===== src/rtl/elementwise_sum_reduce.sv =====
// Sequential 4-term reduction of elementwise products into one scalar sum, valid/ready on both sides.
// Optional build macro SUM_REDUCE_SAT_EN: clamp the sum to OUT_W bits and raise sat instead of truncating.
module elementwise_sum_reduce #(
    parameter int N     = 8,
    parameter int OUT_W = 2*N+2
) (
    input  logic               clk,
    input  logic               rst,
    input  logic [2*N-1:0]     products [0:3],
    input  logic               in_valid,
    output logic               in_ready,
    output logic [OUT_W-1:0]   sum,
    output logic               out_valid,
    input  logic               out_ready,
    output logic               pulse_sum,
    output logic [3:0]         cycle_count,
    output logic               sat
);

    localparam int ACC_W  = 2*N+2;
    localparam int WIDE_W = (OUT_W > ACC_W) ? OUT_W : ACC_W;

    typedef enum logic [1:0] {
        S_IDLE,
        S_SUM,
        S_DONE
    } state_t;

    state_t             r_state;
    state_t             w_state_next;
    logic               w_accept;
    logic               w_last;
    logic [2*N-1:0]     r_prod [0:3];
    logic [ACC_W-1:0]   r_acc;
    logic [1:0]         r_idx;
    logic [3:0]         r_cnt;
    logic [OUT_W-1:0]   r_sum;
    logic               r_out_valid;
    logic               r_pulse;
    logic [ACC_W-1:0]   w_addend;
    logic [ACC_W-1:0]   w_acc_next;

    // Maps the full-precision accumulator onto the output width (clamp or truncate).
    function automatic logic [OUT_W-1:0] fit_sum(input logic [ACC_W-1:0] acc);
        logic [WIDE_W-1:0] wide;
`ifdef SUM_REDUCE_SAT_EN
        logic [WIDE_W-1:0] lim;
`endif
        wide            = '0;
        wide[ACC_W-1:0] = acc;
`ifdef SUM_REDUCE_SAT_EN
        lim             = '0;
        lim[OUT_W-1:0]  = '1;
        if (wide > lim)
            wide = lim;
`endif
        return wide[OUT_W-1:0];
    endfunction

`ifdef SUM_REDUCE_SAT_EN
    function automatic logic sat_hit(input logic [ACC_W-1:0] acc);
        logic [WIDE_W-1:0] wide;
        logic [WIDE_W-1:0] lim;
        wide            = '0;
        wide[ACC_W-1:0] = acc;
        lim             = '0;
        lim[OUT_W-1:0]  = '1;
        return (wide > lim);
    endfunction
`endif

    always_ff @(posedge clk) begin
        if (rst)
            r_state <= S_IDLE;
        else
            r_state <= w_state_next;
    end

    always_comb begin
        w_state_next = r_state;
        w_accept     = 1'b0;
        w_last       = 1'b0;
        case (r_state)
            S_IDLE: begin
                if (in_valid) begin
                    w_accept     = 1'b1;
                    w_state_next = S_SUM;
                end
            end
            S_SUM: begin
                if (r_idx == 2'd3) begin
                    w_last       = 1'b1;
                    w_state_next = S_DONE;
                end
            end
            S_DONE: begin
                if (out_ready)
                    w_state_next = S_IDLE;
            end
            default: w_state_next = S_IDLE;
        endcase
    end

    assign w_addend   = {2'b00, r_prod[r_idx]};
    assign w_acc_next = r_acc + w_addend;

    // Operands are captured only at the accept edge; upstream may change them afterwards.
    always_ff @(posedge clk) begin
        if (w_accept) begin
            for (int i = 0; i < 4; i++)
                r_prod[i] <= products[i];
        end
    end

    always_ff @(posedge clk) begin
        if (rst) begin
            r_acc       <= '0;
            r_idx       <= '0;
            r_cnt       <= '0;
            r_sum       <= '0;
            r_out_valid <= 1'b0;
            r_pulse     <= 1'b0;
        end else begin
            r_pulse <= w_last;
            if (w_accept) begin
                r_acc <= '0;
                r_idx <= '0;
                r_cnt <= '0;
            end
            if (r_state == S_SUM) begin
                r_acc <= w_acc_next;
                r_cnt <= r_cnt + 4'd1;
                if (w_last) begin
                    r_sum       <= fit_sum(w_acc_next);
                    r_out_valid <= 1'b1;
                end else begin
                    r_idx <= r_idx + 2'd1;
                end
            end
            if (r_state == S_DONE && out_ready)
                r_out_valid <= 1'b0;
        end
    end

`ifdef SUM_REDUCE_SAT_EN
    logic r_sat;

    always_ff @(posedge clk) begin
        if (rst)
            r_sat <= 1'b0;
        else if (w_last)
            r_sat <= sat_hit(w_acc_next);
    end

    assign sat = r_sat;
`else
    assign sat = 1'b0;
`endif

    assign in_ready    = (r_state == S_IDLE);
    assign sum         = r_sum;
    assign out_valid   = r_out_valid;
    assign pulse_sum   = r_pulse;
    assign cycle_count = r_cnt;

endmodule


===== config.mk =====
export PLATFORM = ihp-sg13g2
export DESIGN_NAME = elementwise_sum_reduce
export DESIGN_NICKNAME = d
export VERILOG_FILES = /design/src/rtl/elementwise_sum_reduce.sv
export SDC_FILE = /design/constraint.sdc
export NUM_CORES = 1
export LEC_CHECK = 0
export ABC_AREA = 1
export ABC_CLOCK_PERIOD_IN_PS = 2600
export BUFFER_PORTS_ARGS = -buffer_cell sg13g2_buf_2
export CAP_MARGIN = 30
export CORE_MARGIN = 20
export CORE_UTILIZATION = 42
export CTS_CLUSTER_DIAMETER = 150
export DETAILED_ROUTE_END_ITERATION = 16
export GPL_TIMING_DRIVEN = 1
export PLACE_DENSITY = 0.61
export SETUP_SLACK_MARGIN = 0.15
export SLEW_MARGIN = 25
export SYNTH_ARGS = -nofsm -noshare
export SYNTH_HDL_FRONTEND = slang
export SYNTH_SLANG_ARGS = --single-unit

===== constraint.sdc =====
create_clock -name clk -period 2.6 [get_ports clk]
set_input_delay 0.52 -clock clk [delete_from_list [all_inputs] [get_ports clk]]
set_output_delay 0.52 -clock clk [all_outputs]
set_load 0.01 [all_outputs]

==> run summary, run 1 <==
Commonest cells post-synth -> dfrbpq_1 (110), nand2_1 (71), mux2_1 (60)
DR iter-0 viols -> 145
Max Root-Sink Buffers -> 2
WP data arrival -> 2380 ps
Hold Startpoint -> cycle_count[3]$_SDFFE_PP0P_
status -> finished with violations
RR Startpoint -> r_idx[0]$_SDFF_PP0_
Synth top area share -> 55.7%
Setup Skew -> 15.3 ps
Tot GR Track Use -> 6.81%
Max Transition Viols Final -> 0
placer congestion estimate -> 0.549
Metal2 Use GR -> 15.4%
TritonCTS clock tree -> built
TNS Setup -> 0 ps
largest area contributor in the netlist -> dfrbpq_1
clock-pin transition on the worst setup and hold timing paths -> 30 ps
most common cell in the netlist -> dfrbpq_1
Post-Syn Area -> 9670 µm²
FF-to-FF path depth -> 28
Antenna Cells -> 0
RSZ-0062 raised after global routing -> no
register bit count reported by yosys -> 110
Num CTS Buffers -> 17
initial antenna violation count -> 0
Cells after Synth -> 534
first-pass GRT wire length -> 28000 µm
Die ar. -> 36800 µm²
top cells by area, synth -> dfrbpq_1 (56%), mux2_1 (11%), nand2_1 (5.3%)
CP Max Fanout -> 7
CP bufs+invs -> 2
max-fanout violation count -> 1
critical path class -> reg2reg
Most used DFF post-synth -> dfrbpq_1
final count of hold timing violations -> 0
num tapcells -> 0
pin count of the biggest net entering global routing -> 17
site row count -> 39
Slew @ Worst Pin -> 319 ps
Cell Pwr Density -> 369 nW/µm²
vias per std cell -> 5.17
WL final -> 17900 µm
sequential fraction of the synthesis area -> 55.7%
slowest CP cell -> dfrbpq_1
routing usage on Metal3 -> 12.2%
share of cells above drive strength 1 -> 18.9%
die width -> 192 µm
syn_area_per_cell -> 18.1 µm²
global routing usage on Metal4 -> 0%
violated checks -> fanout limit
Hold Path Sink -> cycle_count[3]$_SDFFE_PP0P_
critical path required time -> 2770 ps
DR pass1 iterations -> 4
chip height -> 192 µm
Tcrit/Tclk final -> 85.1%
Worst setup EP type -> flop
kind of cell adding the most delay to the critical path -> simple AND/OR/NAND/NOR gates
Post-route DRC -> 0
Post-Layout Cell Count -> 763
CP max stage delay -> 220 ps
most frequent CP cell -> nand2_2
Leak -> 0.709 µW
vias -> 3941
Hold Crit Depth -> 1
# setup viols final -> 0
fmax -> 0.452 GHz
Synth cell types -> 29
IO Port Bufs -> 92
Placed Instances -> 742
critical path startpoint category -> flop
worst flop-to-flop path endpoint -> r_acc[16]$_SDFFE_PP0P_
core area -> 22300 µm²
Synth Warn # -> 1
CTS H-tree lvls -> 4
Initial Utilization -> 43.4%
Final Net Count -> 831
# Max-Cap Violations -> 0
GRT overflow -> 0
Rel. slew slack -> 87.3%
Root Driver -> buf_8
Worst-Skew Late Latency -> 310 ps
Setup crit start -> r_idx[0]$_SDFF_PP0_
vias in the first global route -> 4328
# IOs -> 94
worst min path class -> reg2reg
worst hold slack -> 290 ps
min Tclk post-route -> 2210 ps
Peak VDD IR -> 6220 µV
GRT busiest layer -> Metal2
Post-CTS Hold Buffers -> 0
DP HPWL -> 14600 µm
Routed Antenna Nets -> 0
clock sink total -> 110
reg2reg setup slack -> 390 ps
Area Growth Syn to Fin -> 25.1%
DR WL/cell -> 23.5 µm
cells in the final DEF, fill, tap and decap left out:
cell type  count
nand2b_1      11
xnor2_1        5
nand2_2       23
a21oi_2        2
nand2_1       71
inv_1         38
nand3_1       11
xor2_1        15
a21oi_1       45
dfrbpq_1     109
tielo          1
nor3_2         1
and2_1        10
nor2_1        37
nor2_2         2
a22oi_1       25
buf_2         93
dfrbpq_2       1
nand3b_1       1
inv_8          1
buf_8          1
nor4_1         1
o21ai_1       27
nor2b_2        1
nor3_1         2
tiehi        110
inv_2          2
buf_4          1
buf_16        16
nor2b_1        7
buf_1         33
mux2_1        60
cells by family after synthesis:
| group | after synthesis | share of synthesized area, % |
|---|---|---|
| xor gates and xnor gates | 20 | 3.00 |
| AOI/OAI and AO/OA | 99 | 9.86 |
| other | 2 | 0.150 |
| buffers and inverters | 65 | 4.69 |
| muxes | 60 | 11.3 |
| DFF | 110 | 55.7 |
| and+or+nand+nor | 178 | 15.3 |
through the flow:
step | cell area [µm²] | utilization, % | setup WS, ps | power [µW]
2_1_floorplan | 10500 | - | 696 | 2940
3_3_place_gp | 11300 | 50.7 | 411 | 3080
3_5_place_dp | 11300 | 50.7 | 317 | 3090
4_1_cts | 12100 | 54.2 | 313 | 4500
5_1_grt | 12100 | 54.3 | 152 | 4630
6_report | 12100 | 54.3 | 388 | 4460
per-layer routing:
metal   up-vias  wire length [µm]
Metal2     1685              9000
Metal4        2               160
Metal5        -                 6
Metal1     2213                 -
Metal3       41              8750
worst max-delay path by stage:
stage	endpoint	slack [ps]	cells past startpoint
finish	r_acc[16]$_SDFFE_PP0P_	390	28
global route	r_acc[16]$_SDFFE_PP0P_	150	28
CTS	r_acc[16]$_SDFFE_PP0P_	310	24
detailed placement	r_acc[16]$_SDFFE_PP0P_	320	24
global placement	r_acc[14]$_SDFFE_PP0P_	410	18
floorplan	r_acc[16]$_SDFFE_PP0P_	700	27
where the power goes:
| part | internal, µW | switching [µW] | total (µW) |
|---|---|---|---|
| Clock | 924 | 465 | 1390 |
| Combinational | 247 | 267 | 514 |
| Sequential | 2490 | 68.4 | 2560 |
| Total | 3660 | 800 | 4460 |
flip-flops by register name, indices dropped and copies added, names as in the netlist:
register     cells
out_valid        1
r_prod          64
cycle_count      4
sum             18
r_state          2
r_idx            2
pulse_sum        1
r_acc           18
cell type report:
type	count	area, µm²
fill	1220	10200
sequential	110	5390
multi-input combinational	357	3810
timing repair buffer	127	1100
tie	111	806
clock buffer	17	749
inverter	39	229
clock inverter	2	10.9
timing repair:
item	4_1_cts	5_1_grt
setup buffers	0	2
endpoints found under the hold margin	0	0
gates resized for setup	0	4
endpoints found under the setup margin	0	5
(Power assumes the default switching activity.)
==> inputs of run 2 (changes only) <==
--- a/config.mk
+++ b/config.mk
@@ -15,6 +15,7 @@
 export DETAILED_ROUTE_END_ITERATION = 16
 export GPL_TIMING_DRIVEN = 1
 export PLACE_DENSITY = 0.61
+export REMOVE_ABC_BUFFERS = 1
 export SETUP_SLACK_MARGIN = 0.15
 export SLEW_MARGIN = 25
 export SYNTH_ARGS = -nofsm -noshare
==> run 2 against run 1 <==
The flow still finishes with violations (fanout limit). First-iteration DRC count increased by 8.3%. Sequential share of layout area about the same. Maximum frequency increased by 1.4%. Largest power group unchanged.
==> run summary, run 2 (synthesis results as in run 1) <==
status -> finished with violations
violated checks -> fanout limit
Worst setup EP type -> flop
TritonCTS clock tree -> built
# IOs -> 94 (unchanged)
critical path class -> reg2reg
Tot GR Track Use -> 7.01% (+0.20 points)
chip height -> 192 µm (unchanged)
CTS H-tree lvls -> 4 (unchanged)
clock sink total -> 110 (unchanged)
Die ar. -> 36800 µm² (unchanged)
Rel. slew slack -> 89.3% (+2.0 points)
Pwr Total -> 4460 µW (about the same)
CP bufs+invs -> 2 (unchanged)
wire length on Metal4 -> 247 µm (+54%)
DP HPWL -> 14800 µm (+1.3%)
top sig layer -> Metal4
share of cells above drive strength 1 -> 19.0% (+0.11 points)
critical path required time -> 2770 ps (about the same)
CP Max Fanout -> 8 (+1)
Post-CTS Hold Buffers -> 0 (unchanged)
Area Growth Syn to Fin -> 25.2% (about the same)
Metal2 WL -> 9710 µm (+7.9%)
Num CTS Buffers -> 17 (unchanged)
first-pass GRT wire length -> 28500 µm (+1.7%)
GRT overflow -> 0 (unchanged)
Final Net Count -> 832 (+0.12%)
Leak -> 0.704 µW (-0.81%)
CP max stage delay -> 240 ps (+20 ps)
WL final -> 18500 µm (+3.2%)
most frequent cells in the layout -> tiehi (110), dfrbpq_1 (109), buf_2 (95)
Top reg by flops -> r_prod
site row count -> 39 (unchanged)
vias in the first global route -> 4203 (-2.9%)
clock-pin transition on the worst setup and hold timing paths -> 30 ps (about the same)
critical path startpoint category -> flop
Slew @ Worst Pin -> 269 ps (-49.1 ps)
DR pass1 iterations -> 4 (unchanged)
most frequent CP cell -> nand2_2
flip-flop count of the largest register after layout -> 64 (unchanged)
Root Driver -> buf_8
Peak VDD IR -> 6180 µV (-0.65%)
DR iter-0 viols -> 157 (+8.3%)
Routed Antenna Nets -> 0 (unchanged)
RSZ-0062 raised after global routing -> no
Tcrit/Tclk final -> 83.9% (-1.2 points)
Cell Pwr Density -> 369 nW/µm² (about the same)
WP data arrival -> 2360 ps (-20 ps)
Metal3 WL post-DR -> 8520 µm (-2.6%)
kind of cell adding the most delay to the critical path -> simple AND/OR/NAND/NOR gates
Worst-Skew Late Latency -> 300 ps (about the same)
Post-route DRC -> 0 (unchanged)
final count of hold timing violations -> 0 (unchanged)
Max Transition Viols Final -> 0 (unchanged)
vias -> 3972 (+0.79%)
IO Port Bufs -> 92 (unchanged)
Max Root-Sink Buffers -> 2 (unchanged)
Antenna Cells -> 0 (unchanged)
slowest CP cell -> dfrbpq_2
pin count of the biggest net entering global routing -> 17 (unchanged)
min Tclk post-route -> 2180 ps (-30.1 ps)
# Max-Cap Violations -> 0 (unchanged)
DR WL/cell -> 24.2 µm (+3.0%)
initial antenna violation count -> 0 (unchanged)
worst min path class -> reg2reg
placer congestion estimate -> 0.525 (-4.2%)
die width -> 192 µm (unchanged)
commonest non-fill, non-tap cell in the layout -> tiehi
num tapcells -> 0 (unchanged)
core area -> 22300 µm² (unchanged)
# setup viols final -> 0 (unchanged)
worst hold slack -> 299 ps (+8.53 ps)
Initial Utilization -> 43.4% (unchanged)
max-fanout violation count -> 1 (unchanged)
vias per std cell -> 5.20 (+0.65%)
Setup Skew -> 11.8 ps (-3.54 ps)
fmax -> 0.458 GHz (+1.4%)
fin util -> 54.3% (about the same)
[run 2: final timing paths]
kind                            depth (start not counted)                endpoint  slack, ps                   start
worst max-delay path                                   28  r_acc[16]$_SDFFE_PP0P_        420     r_idx[1]$_SDFF_PP0_
worst min-delay path                                    2  r_prod[3][2]$_DFFE_PP_        300  r_prod[3][2]$_DFFE_PP_
worst max register to register                         28  r_acc[16]$_SDFFE_PP0P_        420     r_idx[1]$_SDFF_PP0_
worst min register to register                          2  r_prod[3][2]$_DFFE_PP_        300  r_prod[3][2]$_DFFE_PP_
[run 2: repair_timing]
item | CTS | global route
setup endpoints to repair | 0 | 7
gates resized for setup | 0 | 5
setup buffers | 0 | 2
[run 2: power breakdown]
part | total [µW] | switching [µW] | internal, µW
sequential | 2560 | 68.2 | 2490
clock | 1400 | 476 | 923
combinational | 508 | 261 | 247
[run 2: stage by stage]
stage               setup slack [ps]  TNS (ps)  std cells  cell area (µm²)
floorplan                       -169      -916        617            10200
global placement                 390         0        743            11300
detailed placement               320         0        743            11300
CTS                              308         0        762            12100
global route                     138         0        764            12100
finish                           418         0        764            12100
[run 2: area by class of cell]
| class | instances | area (µm²) |
|---|---|---|
| Clock buffer | 17 | 749 |
| Clock inverter | 2 | 10.9 |
| Fill cell | 1254 | 10200 |
| Inverter | 39 | 232 |
| Multi-Input combinational cell | 357 | 3810 |
| Sequential cell | 110 | 5390 |
| Tie cell | 111 | 806 |
| Timing Repair Buffer | 128 | 1100 |
[run 2: worst register-to-register path: cells and delay by family (launching register included)]
family | cells | stage delay, ps
buffers and inverters | 2 | 120
xor gates and xnor gates | 2 | 240
AOI/OAI and AO/OA | 2 | 150
DFF | 1 | 240
and+or+nand+nor | 22 | 1300
[run 2: metal layers]
metal | vias up | GRT usage, %
Metal5 | - | 0
Metal4 | 0 | 0
Metal3 | 62 | 11.4
Metal2 | 1700 | 17.3
Metal1 | 2210 | -
==> inputs of run 3 (changes only) <==
--- a/config.mk
+++ b/config.mk
@@ -6,7 +6,7 @@
 export NUM_CORES = 1
 export LEC_CHECK = 0
 export ABC_AREA = 1
-export ABC_CLOCK_PERIOD_IN_PS = 2600
+export ABC_CLOCK_PERIOD_IN_PS = 2210
 export BUFFER_PORTS_ARGS = -buffer_cell sg13g2_buf_2
 export CAP_MARGIN = 30
 export CORE_MARGIN = 20
==> constraint.sdc (replaced) <==
create_clock -name clk -period 2.21 [get_ports clk]
set_input_delay 0.442 -clock clk [delete_from_list [all_inputs] [get_ports clk]]
set_output_delay 0.442 -clock clk [all_outputs]
set_load 0.01 [all_outputs]
==> run 3 against run 2 <==
The run ends with fanout limit, setup timing unresolved. Sequential power increased by 18%. Clock skew increased by 3.0 ps. Largest cell class unchanged. Cell count increased by 12%. Count of clock-buffer cells in the layout unchanged. Combinational power increased by 36%.
==> run summary, run 3 (synthesis results as in run 1) <==
Pwr Total -> 5350 µW (+20%)
CP max stage delay -> 270 ps (+30 ps)
core area -> 22300 µm² (unchanged)
IO Port Bufs -> 92 (unchanged)
flip-flop count of the largest register after layout -> 64 (unchanged)
Post-route DRC -> 0 (unchanged)
num tapcells -> 0 (unchanged)
clock sink total -> 110 (unchanged)
Hold Crit Depth -> 1 (-1)
Area Growth Syn to Fin -> 33.5%
Cell Pwr Density -> 414 nW/µm² (+12%)
Max Transition Viols Final -> 0 (unchanged)
RR Startpoint -> r_idx[1]$_SDFF_PP0_
WL final -> 20500 µm (+11%)
most frequent cells in the layout -> buf_1 (115), tiehi (110), dfrbpq_1 (108)
initial antenna violation count -> 0 (unchanged)
Setup Skew -> 14.7 ps (+2.96 ps)
Final Net Count -> 922 (+11%)
die width -> 192 µm (unchanged)
# setup viols final -> 3 (+3)
DR iter-0 viols -> 189 (+20%)
violated checks -> fanout limit, setup timing
critical path required time -> 2380 ps (-390 ps)
Num CTS Buffers -> 17 (unchanged)
critical path startpoint category -> flop
first-pass GRT wire length -> 30200 µm (+6.3%)
placer congestion estimate -> 0.523 (-0.49%)
worst flop-to-flop path endpoint -> r_idx[0]$_SDFF_PP0_
status -> finished with violations
GRT overflow -> 0 (unchanged)
P_int -> 4350 µW (+19%)
Max Root-Sink Buffers -> 2 (unchanged)
CTS H-tree lvls -> 4 (unchanged)
Leak -> 0.668 µW (-5.1%)
Worst setup EP type -> flop
clock-pin transition on the worst setup and hold timing paths -> 30 ps (about the same)
Worst-Skew Late Latency -> 310 ps (about the same)
share of cells above drive strength 1 -> 21.2% (+2.2 points)
sw power -> 992 µW (+23%)
Die ar. -> 36800 µm² (unchanged)
DP HPWL -> 15000 µm (+1.3%)
TritonCTS clock tree -> built
Sw Ratio -> 18.6% (+0.52 points)
placed cell area -> 11300 µm² (+0.21%)
reg2reg setup slack -> -280 ps (-700 ps)
setup ws final -> -283 ps (-701 ps)
Hold Startpoint -> cycle_count[3]$_SDFFE_PP0P_
CP Max Fanout -> 7 (-1)
Metal2 WL -> 10800 µm (+12%)
Slew @ Worst Pin -> 333 ps (+63.5 ps)
Rel. slew slack -> 86.7% (-2.5 points)
min Tclk post-route -> 2490 ps (+311 ps)
Tot GR Track Use -> 7.33% (+0.32 points)
# Max-Cap Violations -> 0 (unchanged)
Routed Antenna Nets -> 0 (unchanged)
DR WL/cell -> 24.0 µm (-0.71%)
fmax -> 0.401 GHz (-12%)
Initial Utilization -> 43.4% (unchanged)
vias -> 4533 (+14%)
slowest CP cell -> dfrbpq_2
# IOs -> 94 (unchanged)
vias in the first global route -> 4606 (+9.6%)
Reg power frac -> 56.3% (-1.0 points)
dpl ws -> -60.0 ps (-380 ps)
WP data arrival -> 2660 ps (+300 ps)
Hold Path Sink -> cycle_count[3]$_SDFFE_PP0P_
Peak VDD IR -> 4380 µV (-29%)
clock share of power -> 30.8% (-0.6 points)
chip height -> 192 µm (unchanged)
vias per std cell -> 5.31 (+2.1%)
Tcrit/Tclk final -> 113% (+29 points)
Antenna Cells -> 0 (unchanged)
pin count of the biggest net entering global routing -> 17 (unchanged)
RSZ-0062 raised after global routing -> yes
Metal3 WL post-DR -> 8930 µm (+4.8%)
Root Driver -> buf_8
critical path class -> reg2reg
wire length on Metal4 -> 704 µm (+190%)
commonest non-fill, non-tap cell in the layout -> buf_1
Comb pwr share -> 12.9% (+1.5 points)
worst hold slack -> 304 ps (+5.66 ps)
FF-to-FF path depth -> 29 (+3.6%)
final count of hold timing violations -> 0 (unchanged)
site row count -> 39 (unchanged)
worst min path class -> reg2reg
Top reg by flops -> r_prod
max-fanout violation count -> 1 (unchanged)
Final Cell Area -> 12900 µm² (+6.7%)
most frequent CP cell -> buf_1
DR pass1 iterations -> 4 (unchanged)
[run 3: cell types whose count changed in the layout (fill, tap and decap cells not counted), moves of 5 or more]
cell	change
buf_1	+82
nand2_2	+8
a21oi_1	-13
buf_2	+5
a21oi_2	+13
nand2_1	-8
[run 3: critical path, delay by kind of cell (launching register included)]
kind | cells | cell delay [ps]
AOI/OAI and AO/OA | 1 | 80
and+or+nand+nor | 2 | 130
DFF | 1 | 270
buffers and inverters | 26 | 1890
[run 3: worst max-delay path by stage]
stage	from	to	cells past startpoint	slack [ps]
after floorplan	in_valid	cycle_count[1]$_SDFFE_PP0P_	6	-480
after detailed placement	r_idx[1]$_SDFF_PP0_	r_acc[16]$_SDFFE_PP0P_	23	-60
after CTS	r_idx[1]$_SDFF_PP0_	r_acc[16]$_SDFFE_PP0P_	27	130
after global placement	r_idx[1]$_SDFF_PP0_	r_acc[16]$_SDFFE_PP0P_	26	50
final	r_idx[1]$_SDFF_PP0_	r_idx[0]$_SDFF_PP0_	29	-280
after global routing	r_idx[1]$_SDFF_PP0_	r_idx[0]$_SDFF_PP0_	29	-370
[run 3: metrics by stage]
step | std cells | utilization [%] | setup TNS [ps]
2_1_floorplan | 617 | - | -14700
3_3_place_gp | 745 | 50.9 | 0
3_5_place_dp | 745 | 50.9 | -92.0
4_1_cts | 819 | 56.2 | 0
5_1_grt | 854 | 57.9 | -1770
6_report | 854 | 57.9 | -304
[run 3: layer usage]
metal   GRT usage [%]  share of wire (%)  vias to the layer above
Metal2           18.0                 53                     1993
Metal4          0.172                3.4                        4
Metal1              -                  -                     2393
Metal5              0               0.16                        -
Metal3           11.9                 44                      143
[run 3: area by class of cell]
type | instances | area, µm²
fill | 1182 | 9380
sequential | 110 | 5390
multi-input combinational | 357 | 3940
timing repair buffer | 218 | 1790
tie | 111 | 806
clock buffer | 17 | 749
inverter | 39 | 229
clock inverter | 2 | 10.9
[run 3: power by group through the flow]
stage	Clock (µW)	Sequential (µW)	Combinational, µW
finish	1650	3010	692
floorplan	0	3000	470
detailed placement	0	3030	591
global placement	0	3030	581
global route	1750	3030	761
CTS	1680	3010	629
[run 3: repair_timing]
item | 4_1_cts | 5_1_grt
resized for setup | 9 | 31
endpoints found under the setup margin | 11 | 24
hold buffers | 0 | 0
setup buffers | 55 | 35
pin swaps | 11 | 17
